$ cat config.mk
export PLATFORM = asap7
export DESIGN_NAME = writeback_arbiter
export DESIGN_NICKNAME = d
export VERILOG_FILES = /design/src/rtl/cpu_types.sv /design/src/rtl/writeback_fifo.sv /design/src/rtl/writeback_arbiter.sv
export SDC_FILE = /design/constraint.sdc
export NUM_CORES = 1
export LEC_CHECK = 0
export ABC_AREA = 1
export BUFFER_PORTS_ARGS = -buffer_cell BUFx2_ASAP7_75t_R
export CAP_MARGIN = 20
export CORE_MARGIN = 3
export CORE_UTILIZATION = 51
export CORNER = BC
export CTS_CLUSTER_SIZE = 10
export DETAILED_ROUTE_END_ITERATION = 16
export GPL_ROUTABILITY_DRIVEN = 0
export GPL_TIMING_DRIVEN = 0
export PLACE_DENSITY = 0.76
export SLEW_MARGIN = 10
export SYNTH_ARGS = -nofsm -noshare
export SYNTH_HDL_FRONTEND = slang
export SYNTH_SLANG_ARGS = --single-unit
$ cat constraint.sdc
# times in ps, capacitances in fF
create_clock -name clk -period 544 [get_ports clk]
set_clock_uncertainty 20 [all_clocks]
set_input_delay 27.2 -clock clk [delete_from_list [all_inputs] [get_ports clk]]
set_output_delay 27.2 -clock clk [all_outputs]
set_load 0.5 [all_outputs]
$ cat src/rtl/cpu_types.sv
// cpu_types
// Shared types for the 4-thread barrel core writeback path.
// Contents:
//   XLEN, rs_addr_t   - datapath width and register address type
//   thread_id_t       - hardware thread id (2 bits)
//   NUM_THREADS       - thread count of the barrel core
//   wb_entry_t        - buffered result {thread, rd, data, killed}
//   rotDist()         - distance from a priority pointer in rotating order
package cpu_types;

  localparam int XLEN        = 32;
  localparam int RS_ADDR_W   = 5;
  localparam int NUM_THREADS = 4;

  typedef logic [RS_ADDR_W-1:0]             rs_addr_t;
  typedef logic [$clog2(NUM_THREADS)-1:0]   thread_id_t;

  typedef struct packed {
    thread_id_t      thread;
    rs_addr_t        rd;
    logic [XLEN-1:0] data;
    logic            killed;
  } wb_entry_t;

  // How many steps source idx sits behind base when walking upward with wrap.
  // The arbiter grants the live source with the smallest distance.
  function automatic int rotDist(input int idx, input int base, input int n);
    return (idx >= base) ? (idx - base) : (idx - base + n);
  endfunction

endpackage

$ cat src/rtl/writeback_fifo.sv
// writeback_fifo
// Per-source result buffer for the writeback arbiter. Holds DEPTH entries
// (DEPTH a power of 2, at least 2) and can mark every stored entry of one
// thread as killed, so flushed results drain without writing.
// Ports:
//   clk, rst            - clock, asynchronous active-low reset
//   i_push, i_entry     - write i_entry at the tail (caller guarantees !o_full)
//   i_pop               - drop the head (caller guarantees !o_empty)
//   i_killValid,
//   i_killThread        - mark entries of this thread killed, including a
//                         same-cycle push of that thread
//   o_head              - current head entry
//   o_full, o_empty     - occupancy flags from the registered count
module writeback_fifo
  import cpu_types::*;
#(
  parameter int DEPTH = 2
) (
  input  logic       clk,
  input  logic       rst,
  input  logic       i_push,
  input  wb_entry_t  i_entry,
  input  logic       i_pop,
  input  logic       i_killValid,
  input  thread_id_t i_killThread,
  output wb_entry_t  o_head,
  output logic       o_full,
  output logic       o_empty
);

  localparam int PTR_W = $clog2(DEPTH);
  localparam int CNT_W = PTR_W + 1;
  localparam logic [CNT_W-1:0] FULL_COUNT = CNT_W'(DEPTH);

  wb_entry_t        r_mem [DEPTH];
  logic [PTR_W-1:0] r_rdPtr;
  logic [PTR_W-1:0] r_wrPtr;
  logic [CNT_W-1:0] r_count;
  wb_entry_t        w_pushEntry;

  // An entry arriving in the same cycle as a flush of its thread is still
  // accepted, but it goes in already killed so it drains silently later.
  always_comb begin
    w_pushEntry        = i_entry;
    w_pushEntry.killed = i_entry.killed | (i_killValid && (i_entry.thread == i_killThread));
  end

  // Storage, pointers and count. Kill marking touches every slot; the slot
  // being pushed is free, so the later push assignment is the one that counts.
  always_ff @(posedge clk or negedge rst) begin
    if (!rst) begin
      for (int k = 0; k < DEPTH; k++) begin
        r_mem[k] <= '0;
      end
      r_rdPtr <= '0;
      r_wrPtr <= '0;
      r_count <= '0;
    end else begin
      for (int k = 0; k < DEPTH; k++) begin
        if (i_killValid && (r_mem[k].thread == i_killThread)) begin
          r_mem[k].killed <= 1'b1;
        end
      end
      if (i_push) begin
        r_mem[r_wrPtr] <= w_pushEntry;
        r_wrPtr        <= r_wrPtr + PTR_W'(1);
      end
      if (i_pop) begin
        r_rdPtr <= r_rdPtr + PTR_W'(1);
      end
      case ({i_push, i_pop})
        2'b10:   r_count <= r_count + CNT_W'(1);
        2'b01:   r_count <= r_count - CNT_W'(1);
        default: r_count <= r_count;
      endcase
    end
  end

  assign o_head  = r_mem[r_rdPtr];
  assign o_full  = (r_count == FULL_COUNT);
  assign o_empty = (r_count == '0);

endmodule

$ cat src/rtl/writeback_arbiter.sv
// writeback_arbiter
// Collects results from NUM_SRC execution units, buffers them per source and
// drives the single register-file write port, at most one write per cycle,
// with rotating priority. Flushed results and writes to x0 are dropped.
// Parameters: NUM_SRC (>= 2), FIFO_DEPTH (power of 2, >= 2)
// Ports:
//   clk, rst                   - clock, asynchronous active-low reset
//   src_valid/src_ready        - per-source handshake
//   src_thread/src_rd/src_data - per-source result, packed source 0 in LSBs
//   flush_valid/flush_thread   - kill all buffered results of one thread
//   thread_rd_id/rd_addr/
//   new_data/wr_en             - registered register-file write port
// Optional build macro WRITEBACK_BYPASS_EN adds bypass_valid, bypass_thread,
// bypass_addr and bypass_data, mirroring the write port for the read stage.
module writeback_arbiter
  import cpu_types::*;
#(
  parameter int NUM_SRC    = 2,
  parameter int FIFO_DEPTH = 2
) (
  input  logic                         clk,
  input  logic                         rst,
  input  logic [NUM_SRC-1:0]           src_valid,
  output logic [NUM_SRC-1:0]           src_ready,
  input  logic [NUM_SRC*2-1:0]         src_thread,
  input  logic [NUM_SRC*RS_ADDR_W-1:0] src_rd,
  input  logic [NUM_SRC*XLEN-1:0]      src_data,
  input  logic                         flush_valid,
  input  logic [1:0]                   flush_thread,
  output logic [1:0]                   thread_rd_id,
  output logic [RS_ADDR_W-1:0]         rd_addr,
  output logic [XLEN-1:0]              new_data,
  output logic                         wr_en
`ifdef WRITEBACK_BYPASS_EN
  ,
  output logic                         bypass_valid,
  output logic [1:0]                   bypass_thread,
  output logic [RS_ADDR_W-1:0]         bypass_addr,
  output logic [XLEN-1:0]              bypass_data
`endif
);

  localparam int SRC_W = $clog2(NUM_SRC);
  localparam logic [SRC_W-1:0] LAST_SRC = SRC_W'(NUM_SRC - 1);

  wb_entry_t             w_head [NUM_SRC];
  logic [NUM_SRC-1:0]    w_full;
  logic [NUM_SRC-1:0]    w_empty;
  logic [NUM_SRC-1:0]    w_push;
  logic [NUM_SRC-1:0]    w_pop;
  logic [NUM_SRC-1:0]    w_dead;
  logic [NUM_SRC-1:0]    w_live;

  logic                  w_grantValid;
  logic [SRC_W-1:0]      w_grantIdx;
  int                    w_bestDist;
  thread_id_t            w_grantThread;
  rs_addr_t              w_grantRd;
  logic [XLEN-1:0]       w_grantData;
  logic [SRC_W-1:0]      w_nextPrio;

  logic [SRC_W-1:0]      r_prio;
  logic                  r_wrEn;
  thread_id_t            r_thread;
  rs_addr_t              r_addr;
  logic [XLEN-1:0]       r_data;

  for (genvar g = 0; g < NUM_SRC; g++) begin : g_src
    wb_entry_t w_inEntry;

    assign w_inEntry = '{thread: src_thread[g*2 +: 2],
                         rd:     src_rd[g*RS_ADDR_W +: RS_ADDR_W],
                         data:   src_data[g*XLEN +: XLEN],
                         killed: 1'b0};

    // Ready comes from the registered count alone; a pop in the same cycle
    // does not free a slot until the next cycle.
    assign src_ready[g] = ~w_full[g];
    assign w_push[g]    = src_valid[g] & ~w_full[g];

    writeback_fifo #(
      .DEPTH (FIFO_DEPTH)
    ) u_fifo (
      .clk          (clk),
      .rst          (rst),
      .i_push       (w_push[g]),
      .i_entry      (w_inEntry),
      .i_pop        (w_pop[g]),
      .i_killValid  (flush_valid),
      .i_killThread (flush_thread),
      .o_head       (w_head[g]),
      .o_full       (w_full[g]),
      .o_empty      (w_empty[g])
    );

    // A same-cycle flush of the head's thread makes it dead at once, so a
    // flush always beats a grant of a matching head.
    assign w_dead[g] = ~w_empty[g] &
                       (w_head[g].killed | (w_head[g].rd == '0) |
                        (flush_valid & (w_head[g].thread == flush_thread)));
    assign w_live[g] = ~w_empty[g] & ~w_dead[g];

    // Dead heads drain alongside whichever live head wins the grant.
    assign w_pop[g]  = w_dead[g] | (w_grantValid & (w_grantIdx == SRC_W'(g)));
  end

  // Rotating priority: the live head nearest to r_prio (walking upward with
  // wrap) wins. The winner's fields are captured here so the output
  // registers never index the head array with the grant index.
  always_comb begin
    w_grantValid  = 1'b0;
    w_grantIdx    = '0;
    w_bestDist    = NUM_SRC;
    w_grantThread = '0;
    w_grantRd     = '0;
    w_grantData   = '0;
    for (int i = 0; i < NUM_SRC; i++) begin
      if (w_live[i] && (rotDist(i, int'(r_prio), NUM_SRC) < w_bestDist)) begin
        w_bestDist    = rotDist(i, int'(r_prio), NUM_SRC);
        w_grantValid  = 1'b1;
        w_grantIdx    = SRC_W'(i);
        w_grantThread = w_head[i].thread;
        w_grantRd     = w_head[i].rd;
        w_grantData   = w_head[i].data;
      end
    end
  end

  // The source after the winner gets highest priority next; wrap explicitly
  // so non power-of-2 source counts also work.
  always_comb begin
    w_nextPrio = (w_grantIdx == LAST_SRC) ? '0 : (w_grantIdx + SRC_W'(1));
  end

  // Write-port registers and priority pointer. Without a grant the strobe
  // drops while address/data/thread hold, and the pointer stays put.
  always_ff @(posedge clk or negedge rst) begin
    if (!rst) begin
      r_wrEn   <= 1'b0;
      r_thread <= '0;
      r_addr   <= '0;
      r_data   <= '0;
      r_prio   <= '0;
    end else begin
      r_wrEn <= w_grantValid;
      if (w_grantValid) begin
        r_thread <= w_grantThread;
        r_addr   <= w_grantRd;
        r_data   <= w_grantData;
        r_prio   <= w_nextPrio;
      end
    end
  end

  assign wr_en        = r_wrEn;
  assign thread_rd_id = r_thread;
  assign rd_addr      = r_addr;
  assign new_data     = r_data;

`ifdef WRITEBACK_BYPASS_EN
  assign bypass_valid  = r_wrEn;
  assign bypass_thread = r_thread;
  assign bypass_addr   = r_addr;
  assign bypass_data   = r_data;
`endif

endmodule
==> metrics.yaml, run 1 <==
grtUsageTotal: 0.0850
synth_top_area_share: 0.498
dpl.hpwl_um: 2790
multiInputGateArea_um2: 70.3
seq_area_um2: 79.2
cts_max_level: 1
total_power_mw: 4.02
grt_pass1_wl_um: 6160
core_region_area_um2: 304
wl_um: 4190
synth_xor_area_frac: 0.0141
synth_warnings: 1
nets: 2008
rows: 64
fillerInstances: 1603
wl_m2_um: 1380
synth_area_um2: 159
clk_path_buf_depth: 3
hold_violations: 0
first_global_vias: 11500
syn_inst: 1073
post-route-min-period_ps: 309
worstPathMaxFanout: 10
timing.hold.ws_ps: 5.01
worstSetupPathType: "reg2reg"
drive_gt1_frac: 0.411
wl_m4_um: 569
rsz0062_at_grt: "no"
clkTransAtPathRegs_ps: 11
drt_pass1_iterations: 4
vias: 13300
synth-seq-area-share: 0.498
max_freq_mhz: 3230
cts.sinks: 209
stdcell_area_um2: 223
setup_viol: 0
worstSetupStartpointType: "flop"
finalCritPeriodShare: 0.569
synth_top_area_cell: "DFFASRHQNx1"
maxCapViolations: 0
worstMarginPinSlew_ps: 126
required_ps: 580
start_util: 0.523
avgSynthCellArea_um2: 0.148
clk_latency_ps: 73
crit_path_end_kind: "flop"
dieHeight_um: 23.7
die_x_um: 23.7
syn2layout_area_growth_pct: 39.9
maxSlewHeadroom: 0.607
synth_comb_area_leader: "compound AO/OA/AOI/OAI gates"
io_pins: 127
grt_max_degree: 70
ys_ff_latch: 209
num_antenna_cells: 0
wl_m3_um: 2070
routedWlPerCell_um: 2.03
synth-main-ff-cell: "DFFASRHQNx1"
layout_setup_ws_ps: 235
die_area_um2: 560
async_flop_share: 1.00
grt_overflow: 0
synth_common_cells: "NOR2x1 (234), DFFASRHQNx1 (209), AO21x1 (171), INVx1 (86), OAI21x1 (86)"
synth_cell_type_count: 28
worstPathArrival_ps: 346
cts_tree: "done"
leakage_nw: 103
dp_worst_setup_slack_ps: 244
clockRootBuffer: "BUFx4"
synth_compound_area_frac: 0.242
synth_top_cells_by_area: "DFFASRHQNx1 (50%), NOR2x1 (13%), AO21x1 (9.4%)"
tns_ps: 0
via_per_inst: 6.46
numCtsBuffers: 25
antenna_left: 0
peakVddDrop_mv: 7.00
hold_path_class: "in2reg"
yosysMostFrequentCell: "NOR2x1"
power_density_mw_per_mm2: 18100
detailed_place.area_um2: 182
drc_errors: 0
synthAdderAreaFrac: 0
portBuffers: 123
cts_resized: 0
status: "finished, final reports clean"
maxSlewViolCount: 0
synthSimpleGateAreaFrac: 0.185
drtIter0Drc: 264
[per-stage QoR]
step,utilization,instances
floorplan,-,1281
global placement,0.595,1532
detailed placement,0.598,1535
CTS,0.691,1889
global route,0.732,2061
finish,0.732,2061
[flip-flops by register name, indices dropped and copies added (netlist names)]
register,cells
new_data,32
rd_addr,5
wr_en,1
g_src.u_fifo.r_rdPtr,2
r_prio,1
g_src.u_fifo.r_wrPtr,2
thread_rd_id,2
g_src.u_fifo.r_count,4
g_src.u_fifo.r_mem,160
[layout by cell type (no fill, tap or decap)]
master / count
DFFASRHQNx1: 209
BUFx16f: 3
BUFx8: 22
NOR2x2: 1
NAND3x1: 9
BUFx5: 1
BUFx12f: 1
BUFx3: 9
OA21x2: 14
INVx2: 2
OA211x2: 4
AO21x1: 171
XNOR2x2: 4
AO22x1: 1
OAI21x1: 86
TIEHIx1: 209
NAND2x1: 39
NOR3x1: 1
AOI21x1: 46
AOI22x1: 35
OAI22x1: 6
BUFx6f: 3
BUFx2: 678
NOR3x2: 1
XOR2x2: 10
AND3x1: 6
INVx3: 1
AO221x1: 1
INVx1: 86
BUFx4: 3
BUFx4f: 2
NOR2x1: 234
AND2x2: 35
[cells by family after synthesis]
logic type,after synthesis
AOI/OAI and AO/OA,364
xor gates and xnor gates,14
buffers and inverters,159
DFF,209
other,1
and+or+nand+nor,326
[layer usage]
layer	global-route usage	up-vias	part of all wire
M2	0.190	7231	0.33
M1	-	4986	-
M4	0.0318	136	0.14
M7	0	-	0
M3	0.168	963	0.49
M5	0.0252	0	0.041
M6	0	0	0
[final timing paths]
kind                                               from                         end  slack (ps)  cells after the start
max in group asynchronous                           rst   g_src[0].u_fifo.r_mem[23]         365                      8
worst max-delay path            g_src[0].u_fifo.r_rdPtr                new_data[11]         235                     11
worst min register to register               rd_addr[3]                  rd_addr[3]          20                      1
worst min-delay path                       src_valid[1]  g_src[1].u_fifo.r_count[0]           5                      6
min in group asynchronous                           rst    g_src[1].u_fifo.r_mem[7]           7                      6
worst max register to register  g_src[0].u_fifo.r_rdPtr                new_data[11]         235                     11
[worst max-delay path, cell delays in order, from the launching register on]
cell         delay, ps
DFFASRHQNx1         54
BUFx2               37
OAI21x1             26
NAND2x1             11
NOR2x1              10
AOI21x1             11
NAND3x1             27
OA21x2              26
BUFx3               18
BUFx3               27
AOI22x1             14
OAI21x1              8
[area by class of cell]
| cell class | instances | area share |
|---|---|---|
| timing repair buffer | 615 | 0.205 |
| buffer | 71 | 0.0261 |
| inverter | 88 | 0.0174 |
| sequential | 209 | 0.356 |
| clock inverter | 1 | 0.000327 |
| clock buffer | 36 | 0.0223 |
| multi-input combinational | 704 | 0.316 |
| tie | 209 | 0.0411 |
| tap | 128 | 0.0168 |
[report_power, final]
part / internal [mW] / total, mW / switching [mW]
combinational: 1.05 / 2.37 / 1.32
clock: 0.223 / 0.421 / 0.199
sequential: 1.00 / 1.23 / 0.228
[what timing repair did]
| action | CTS | global route |
|---|---|---|
| hold endpoints to repair | 315 | 76 |
| hold buffers | 317 | 172 |
| setup buffers | 0 | 0 |
(Power assumes the default switching activity.)
==> inputs of run 2 (changes only) <==
--- a/config.mk
+++ b/config.mk
@@ -5,7 +5,7 @@
 export SDC_FILE = /design/constraint.sdc
 export NUM_CORES = 1
 export LEC_CHECK = 0
-export ABC_AREA = 1
+export ABC_AREA = 0
 export BUFFER_PORTS_ARGS = -buffer_cell BUFx2_ASAP7_75t_R
 export CAP_MARGIN = 20
 export CORE_MARGIN = 3
@@ -15,7 +15,7 @@
 export DETAILED_ROUTE_END_ITERATION = 16
 export GPL_ROUTABILITY_DRIVEN = 0
 export GPL_TIMING_DRIVEN = 0
-export PLACE_DENSITY = 0.76
+export PLACE_DENSITY = 0.77
 export SLEW_MARGIN = 10
 export SYNTH_ARGS = -nofsm -noshare
 export SYNTH_HDL_FRONTEND = slang
==> constraint.sdc (replaced) <==
# times in ps, capacitances in fF
create_clock -name clk -period 300 [get_ports clk]
set_clock_uncertainty 20 [all_clocks]
set_input_delay 15 -clock clk [delete_from_list [all_inputs] [get_ports clk]]
set_output_delay 15 -clock clk [all_outputs]
set_load 0.5 [all_outputs]
==> metrics.yaml, run 2 <==
status: "finished, final reports clean"
nets: 1993
clkTransAtPathRegs_ps: 12
worstSetupPathType: "reg2reg"
synth_cell_type_count: 32
finalCritPeriodShare: 0.972
dpl.hpwl_um: 2630
grt_max_degree: 84
slowest_delay_ps: 47
ys_ff_latch: 209
core_region_area_um2: 285
synth-seq-area-share: 0.532
hold_violations: 0
maxSlewHeadroom: 0.242
clk_path_buf_depth: 3
clockRootBuffer: "BUFx4"
crit_chain: "INVx1, BUFx2, AOI21x1, AO221x1, AO211x2, AND2x2, BUFx3, BUFx6f, AO222x2"
timing.hold.ws_ps: 0.0243
numCtsBuffers: 25
cp_top_family: "buffers and inverters"
multiInputGateArea_um2: 61.5
syn_inst: 939
routedWlPerCell_um: 2.17
required_ps: 343
rr_worst_depth: 9
peakVddDrop_mv: 9.98
final_common_cell: "BUFx2"
die_x_um: 23.1
portBuffers: 124
total_power_mw: 6.37
maxCapViolations: 0
async_flop_share: 1.00
crit_path_end_kind: "flop"
drt_pass1_iterations: 4
drive_gt1_frac: 0.522
cts_tree: "done"
avgSynthCellArea_um2: 0.159
post-route-min-period_ps: 292
drtIter0Drc: 329
worstMarginPinSlew_ps: 243
setup_viol: 0
rsz0062_at_grt: "no"
post-route-util: 0.774
worstPathArrival_ps: 335
maxSlewViolCount: 0
num_antenna_cells: 0
largest_reg_flops: 160
grt_pass1_wl_um: 5950
synth-main-ff-cell: "DFFASRHQNx1"
io_pins: 127
dieHeight_um: 23.1
antenna_left: 0
synth_top_area_share: 0.532
synth_common_cells: "DFFASRHQNx1 (209), AO21x1 (158), NOR2x1 (157), OAI21x1 (68), OR2x2 (67)"
drc_errors: 0
die_area_um2: 533
fillerInstances: 1256
synth_warnings: 1
worstPathMaxFanout: 10
postCtsSetupBuffers: 0
vias: 13400
via_per_inst: 6.56
first_global_vias: 10700
layout_common_cells: "BUFx2 (789), DFFASRHQNx1 (209), TIEHIx1 (209), AO21x1 (158), NOR2x1 (157)"
synth_top_area_cell: "DFFASRHQNx1"
rows: 62
tns_ps: 0
cts_max_level: 1
wl_um: 4410
regMostFlops: "g_src.u_fifo.r_mem"
leakage_nw: 105
detailed_place.area_um2: 171
grtUsageTotal: 0.0872
worstSetupStartpointType: "flop"
yosysMostFrequentCell: "DFFASRHQNx1"
synth_top_cells_by_area: "DFFASRHQNx1 (53%), AO21x1 (9.3%), NOR2x1 (9.2%)"
path_buf_inv: 4
grt_overflow: 0
seq_area_um2: 79.2
stdcell_area_um2: 220
power_density_mw_per_mm2: 28900
critPathSlowestCell: "DFFASRHQNx1"
cts.sinks: 209
cp.depth: 9
syn2layout_area_growth_pct: 48.1
clk_latency_ps: 73
start_util: 0.523
max_freq_mhz: 3430
synth_area_um2: 149
hold_path_class: "in2async"
==> run 2: cell types whose count changed in the layout (fill, tap and decap cells not counted), sizes merged, moves of 12 or more <==
| cell | delta |
|---|---|
| AND2 | -16 |
| AO21 | -12 |
| AO222 | +39 |
| AOI21 | -34 |
| AOI22 | -35 |
| BUF | +110 |
| INV | -27 |
| NAND2 | -27 |
| NOR2 | -78 |
| OAI21 | -18 |
| OR2 | +67 |
| XNOR2 | +13 |
==> run 2: report_power, final <==
group          internal, mW  switching, mW  leakage, nW
Clock                 0.399          0.356         4.06
Sequential             1.79          0.408         23.9
Combinational          1.83           1.58         76.8
Total                  4.02           2.35          105
==> run 2: cell families after synthesis <==
| logic type | after synthesis | share of synthesized area |
|---|---|---|
| other | 1 | 0.000294 |
| XOR/XNOR | 21 | 0.0226 |
| AO/OA/AOI/OAI | 305 | 0.228 |
| AND/OR/NAND/NOR | 274 | 0.163 |
| flip-flops | 209 | 0.532 |
| buffers and inverters | 129 | 0.0545 |
==> run 2: worst register-to-register path: stages, from the launching register on <==
cell	delay, ps
DFFASRHQNx1	47
INVx1	21
BUFx2	36
AOI21x1	13
AO221x1	24
AO211x2	25
AND2x2	21
BUFx3	22
BUFx6f	20
AO222x2	34
==> run 2: cell type report <==
| type | instances | area share |
|---|---|---|
| inverters | 61 | 0.0121 |
| repair buffers | 734 | 0.245 |
| tie cells | 209 | 0.0415 |
| flip-flops and latches | 209 | 0.359 |
| clock inverters | 1 | 0.000331 |
| clock buffers | 30 | 0.0214 |
| plain buffers | 68 | 0.0247 |
| multi-input cells | 600 | 0.279 |
| well taps | 124 | 0.0164 |
==> run 2: what timing repair did <==
item,4_1_cts,5_1_grt
hold endpoints to repair,293,114
gates resized for setup,0,0
hold buffers,287,321
==> run 2: layer usage <==
layer,GRT usage,wire [µm],vias up
M1,-,-,4886
M2,0.187,1410,7314
M3,0.179,2290,1054
M4,0.0330,573,110
M5,0.0255,139,0
M6,0,0,0
M7,0,0,-
==> run 2: path summary, 6_finish.rpt <==
kind | to | from | slack [ps]
max | new_data[15] | g_src[0].u_fifo.r_rdPtr | 8
min in group clk | g_src[0].u_fifo.r_mem[0] | flush_valid | 5
min reg2reg | r_prio | r_prio | 29
min | new_data[14] | rst | 0.02
max in group asynchronous | g_src[1].u_fifo.r_mem[35] | rst | 96
max reg2reg | new_data[15] | g_src[0].u_fifo.r_rdPtr | 8
==> run 2: per-stage QoR <==
stage	setup WS, ps	cells
5_1_grt	2.00	2036
3_5_place_dp	17.4	1397
6_report	8.27	2036
4_1_cts	12.0	1715
2_1_floorplan	41.0	1147
3_3_place_gp	-8.45	1395
==> inputs of run 3 (changes only) <==
--- a/config.mk
+++ b/config.mk
@@ -8,7 +8,6 @@
 export ABC_AREA = 0
 export BUFFER_PORTS_ARGS = -buffer_cell BUFx2_ASAP7_75t_R
 export CAP_MARGIN = 20
-export CORE_MARGIN = 3
 export CORE_UTILIZATION = 51
 export CORNER = BC
 export CTS_CLUSTER_SIZE = 10
==> metrics.yaml, run 3 (synthesis gave the netlist of run 2 again) <==
status: "complete, but fails checks"
violations: "hold timing"
worstPathMaxFanout: 10
rows: 62
antenna_left: 0
tns_ps: 0
start_util: 0.523
timing.critical_path.to: "new_data[20]"
required_ps: 344
core_region_area_um2: 285
setup_viol: 0
m2_usage: 0.280
die_area_um2: 364
grt_max_degree: 81
crit_path_end_kind: "flop"
r2r_setup_slack_ps: 11
syn2layout_area_growth_pct: 48.7
die_x_um: 19.1
rsz0062_at_grt: "no"
clk_latency_ps: 73
crit_start: "g_src[0].u_fifo.r_rdPtr"
fillerInstances: 1224
portBuffers: 124
routedWlPerCell_um: 2.06
grt_overflow: 0
first_global_vias: 11100
clkTransAtPathRegs_ps: 12
top_usage_layer: "M2"
grtUsageTotal: 0.121
grt_use_m4: 0.0230
nets: 2004
regMostFlops: "g_src.u_fifo.r_mem"
num_antenna_cells: 0
final_common_cell: "BUFx2"
max_freq_mhz: 3460
hold_path_class: "in2async"
cts_resized: 0
worstPathArrival_ps: 333
rr_worst_depth: 9
dp_worst_setup_slack_ps: 19.3
timing.hold.ws_ps: -3.53
use_m3: 0.260
cts_tree: "done"
rr_startpoint: "g_src[0].u_fifo.r_rdPtr"
maxCapViolations: 0
power_density_mw_per_mm2: 29000
cts_hold_buf: 288
clk_path_buf_depth: 3
drc_errors: 0
r2r-end: "new_data[20]"
worstSetupStartpointType: "flop"
vias: 13500
maxSlewHeadroom: 0.360
worstSetupPathType: "reg2reg"
numCtsBuffers: 25
layout_common_cells: "BUFx2 (805), DFFASRHQNx1 (209), TIEHIx1 (209), AO21x1 (158), NOR2x1 (157)"
grt_pass1_wl_um: 5640
postCtsSetupBuffers: 0
hold_violations: 4
drtIter0Drc: 258
drive_gt1_frac: 0.525
via_per_inst: 6.58
cts_max_level: 1
drt_pass1_iterations: 4
finalCritPeriodShare: 0.963
worstMarginPinSlew_ps: 205
cts.sinks: 209
maxSlewViolCount: 0
largest_reg_flops: 160
peakVddDrop_mv: 9.63
dpl.hpwl_um: 2340
wl_um: 4230
layout_setup_ws_ps: 11.2
io_pins: 127
leakage_nw: 105
dieHeight_um: 19.1
clockRootBuffer: "BUFx4"
post-route-min-period_ps: 289
run 3: cell count changes in the layout (fill, tap and decap cells not counted):
| cell | previous run | this run |
|---|---|---|
| INVx3 | 1 | 0 |
| BUFx12 | 0 | 1 |
| BUFx2 | 789 | 805 |
| BUFx8 | 24 | 22 |
run 3: worst min path at each step:
stage / endpoint / slack, ps / cells after the start / from
2_1_floorplan: g_src[0].u_fifo.r_count[0] / -22 / 0 / rst
3_3_place_gp: g_src[1].u_fifo.r_mem[1] / 11 / 2 / src_data[32]
3_5_place_dp: new_data[17] / 6 / 1 / rst
4_1_cts: g_src[0].u_fifo.r_mem[11] / -63 / 2 / src_data[10]
5_1_grt: r_prio / 0.6 / 5 / flush_thread[1]
6_report: new_data[17] / -4 / 5 / rst
run 3: power breakdown:
part	leakage, nW	internal (mW)	switching [mW]
combinational	77.2	1.85	1.59
clock	4.15	0.411	0.358
sequential	23.9	1.79	0.412
run 3: worst max-delay path: stages (launching register included):
cell         delay [ps]
DFFASRHQNx1          45
INVx1                20
BUFx2                35
AOI21x1              12
AO221x1              24
AO211x2              25
AND2x2               22
BUFx3                22
BUFx6f               20
AO222x2              31
run 3: per-stage QoR:
| step | total power, mW | std cells | area, µm² | utilization |
|---|---|---|---|---|
| after floorplan | 4.55 | 1147 | 158 | - |
| after global placement | 5.02 | 1395 | 171 | 0.599 |
| after detailed placement | 5.05 | 1397 | 171 | 0.601 |
| after CTS | 6.06 | 1719 | 197 | 0.693 |
| after global routing | 6.59 | 2050 | 221 | 0.777 |
| final | 6.41 | 2050 | 221 | 0.777 |
run 3: layout make-up:
cell class,count,area [µm²],share of cell area
Clock buffer,34,4.97,0.0225
Tap cell,124,3.62,0.0163
Buffer,68,5.44,0.0246
Sequential cell,209,79.2,0.358
Timing Repair Buffer,745,54.9,0.248
Tie cell,209,9.14,0.0413
Multi-Input combinational cell,600,61.5,0.278
Inverter,61,2.67,0.0121
run 3: layer usage:
metal,routed length (µm),share of wire
M2,1310,0.31
M3,2280,0.54
M4,499,0.12
M5,142,0.034
M6,0,0
M7,0,0
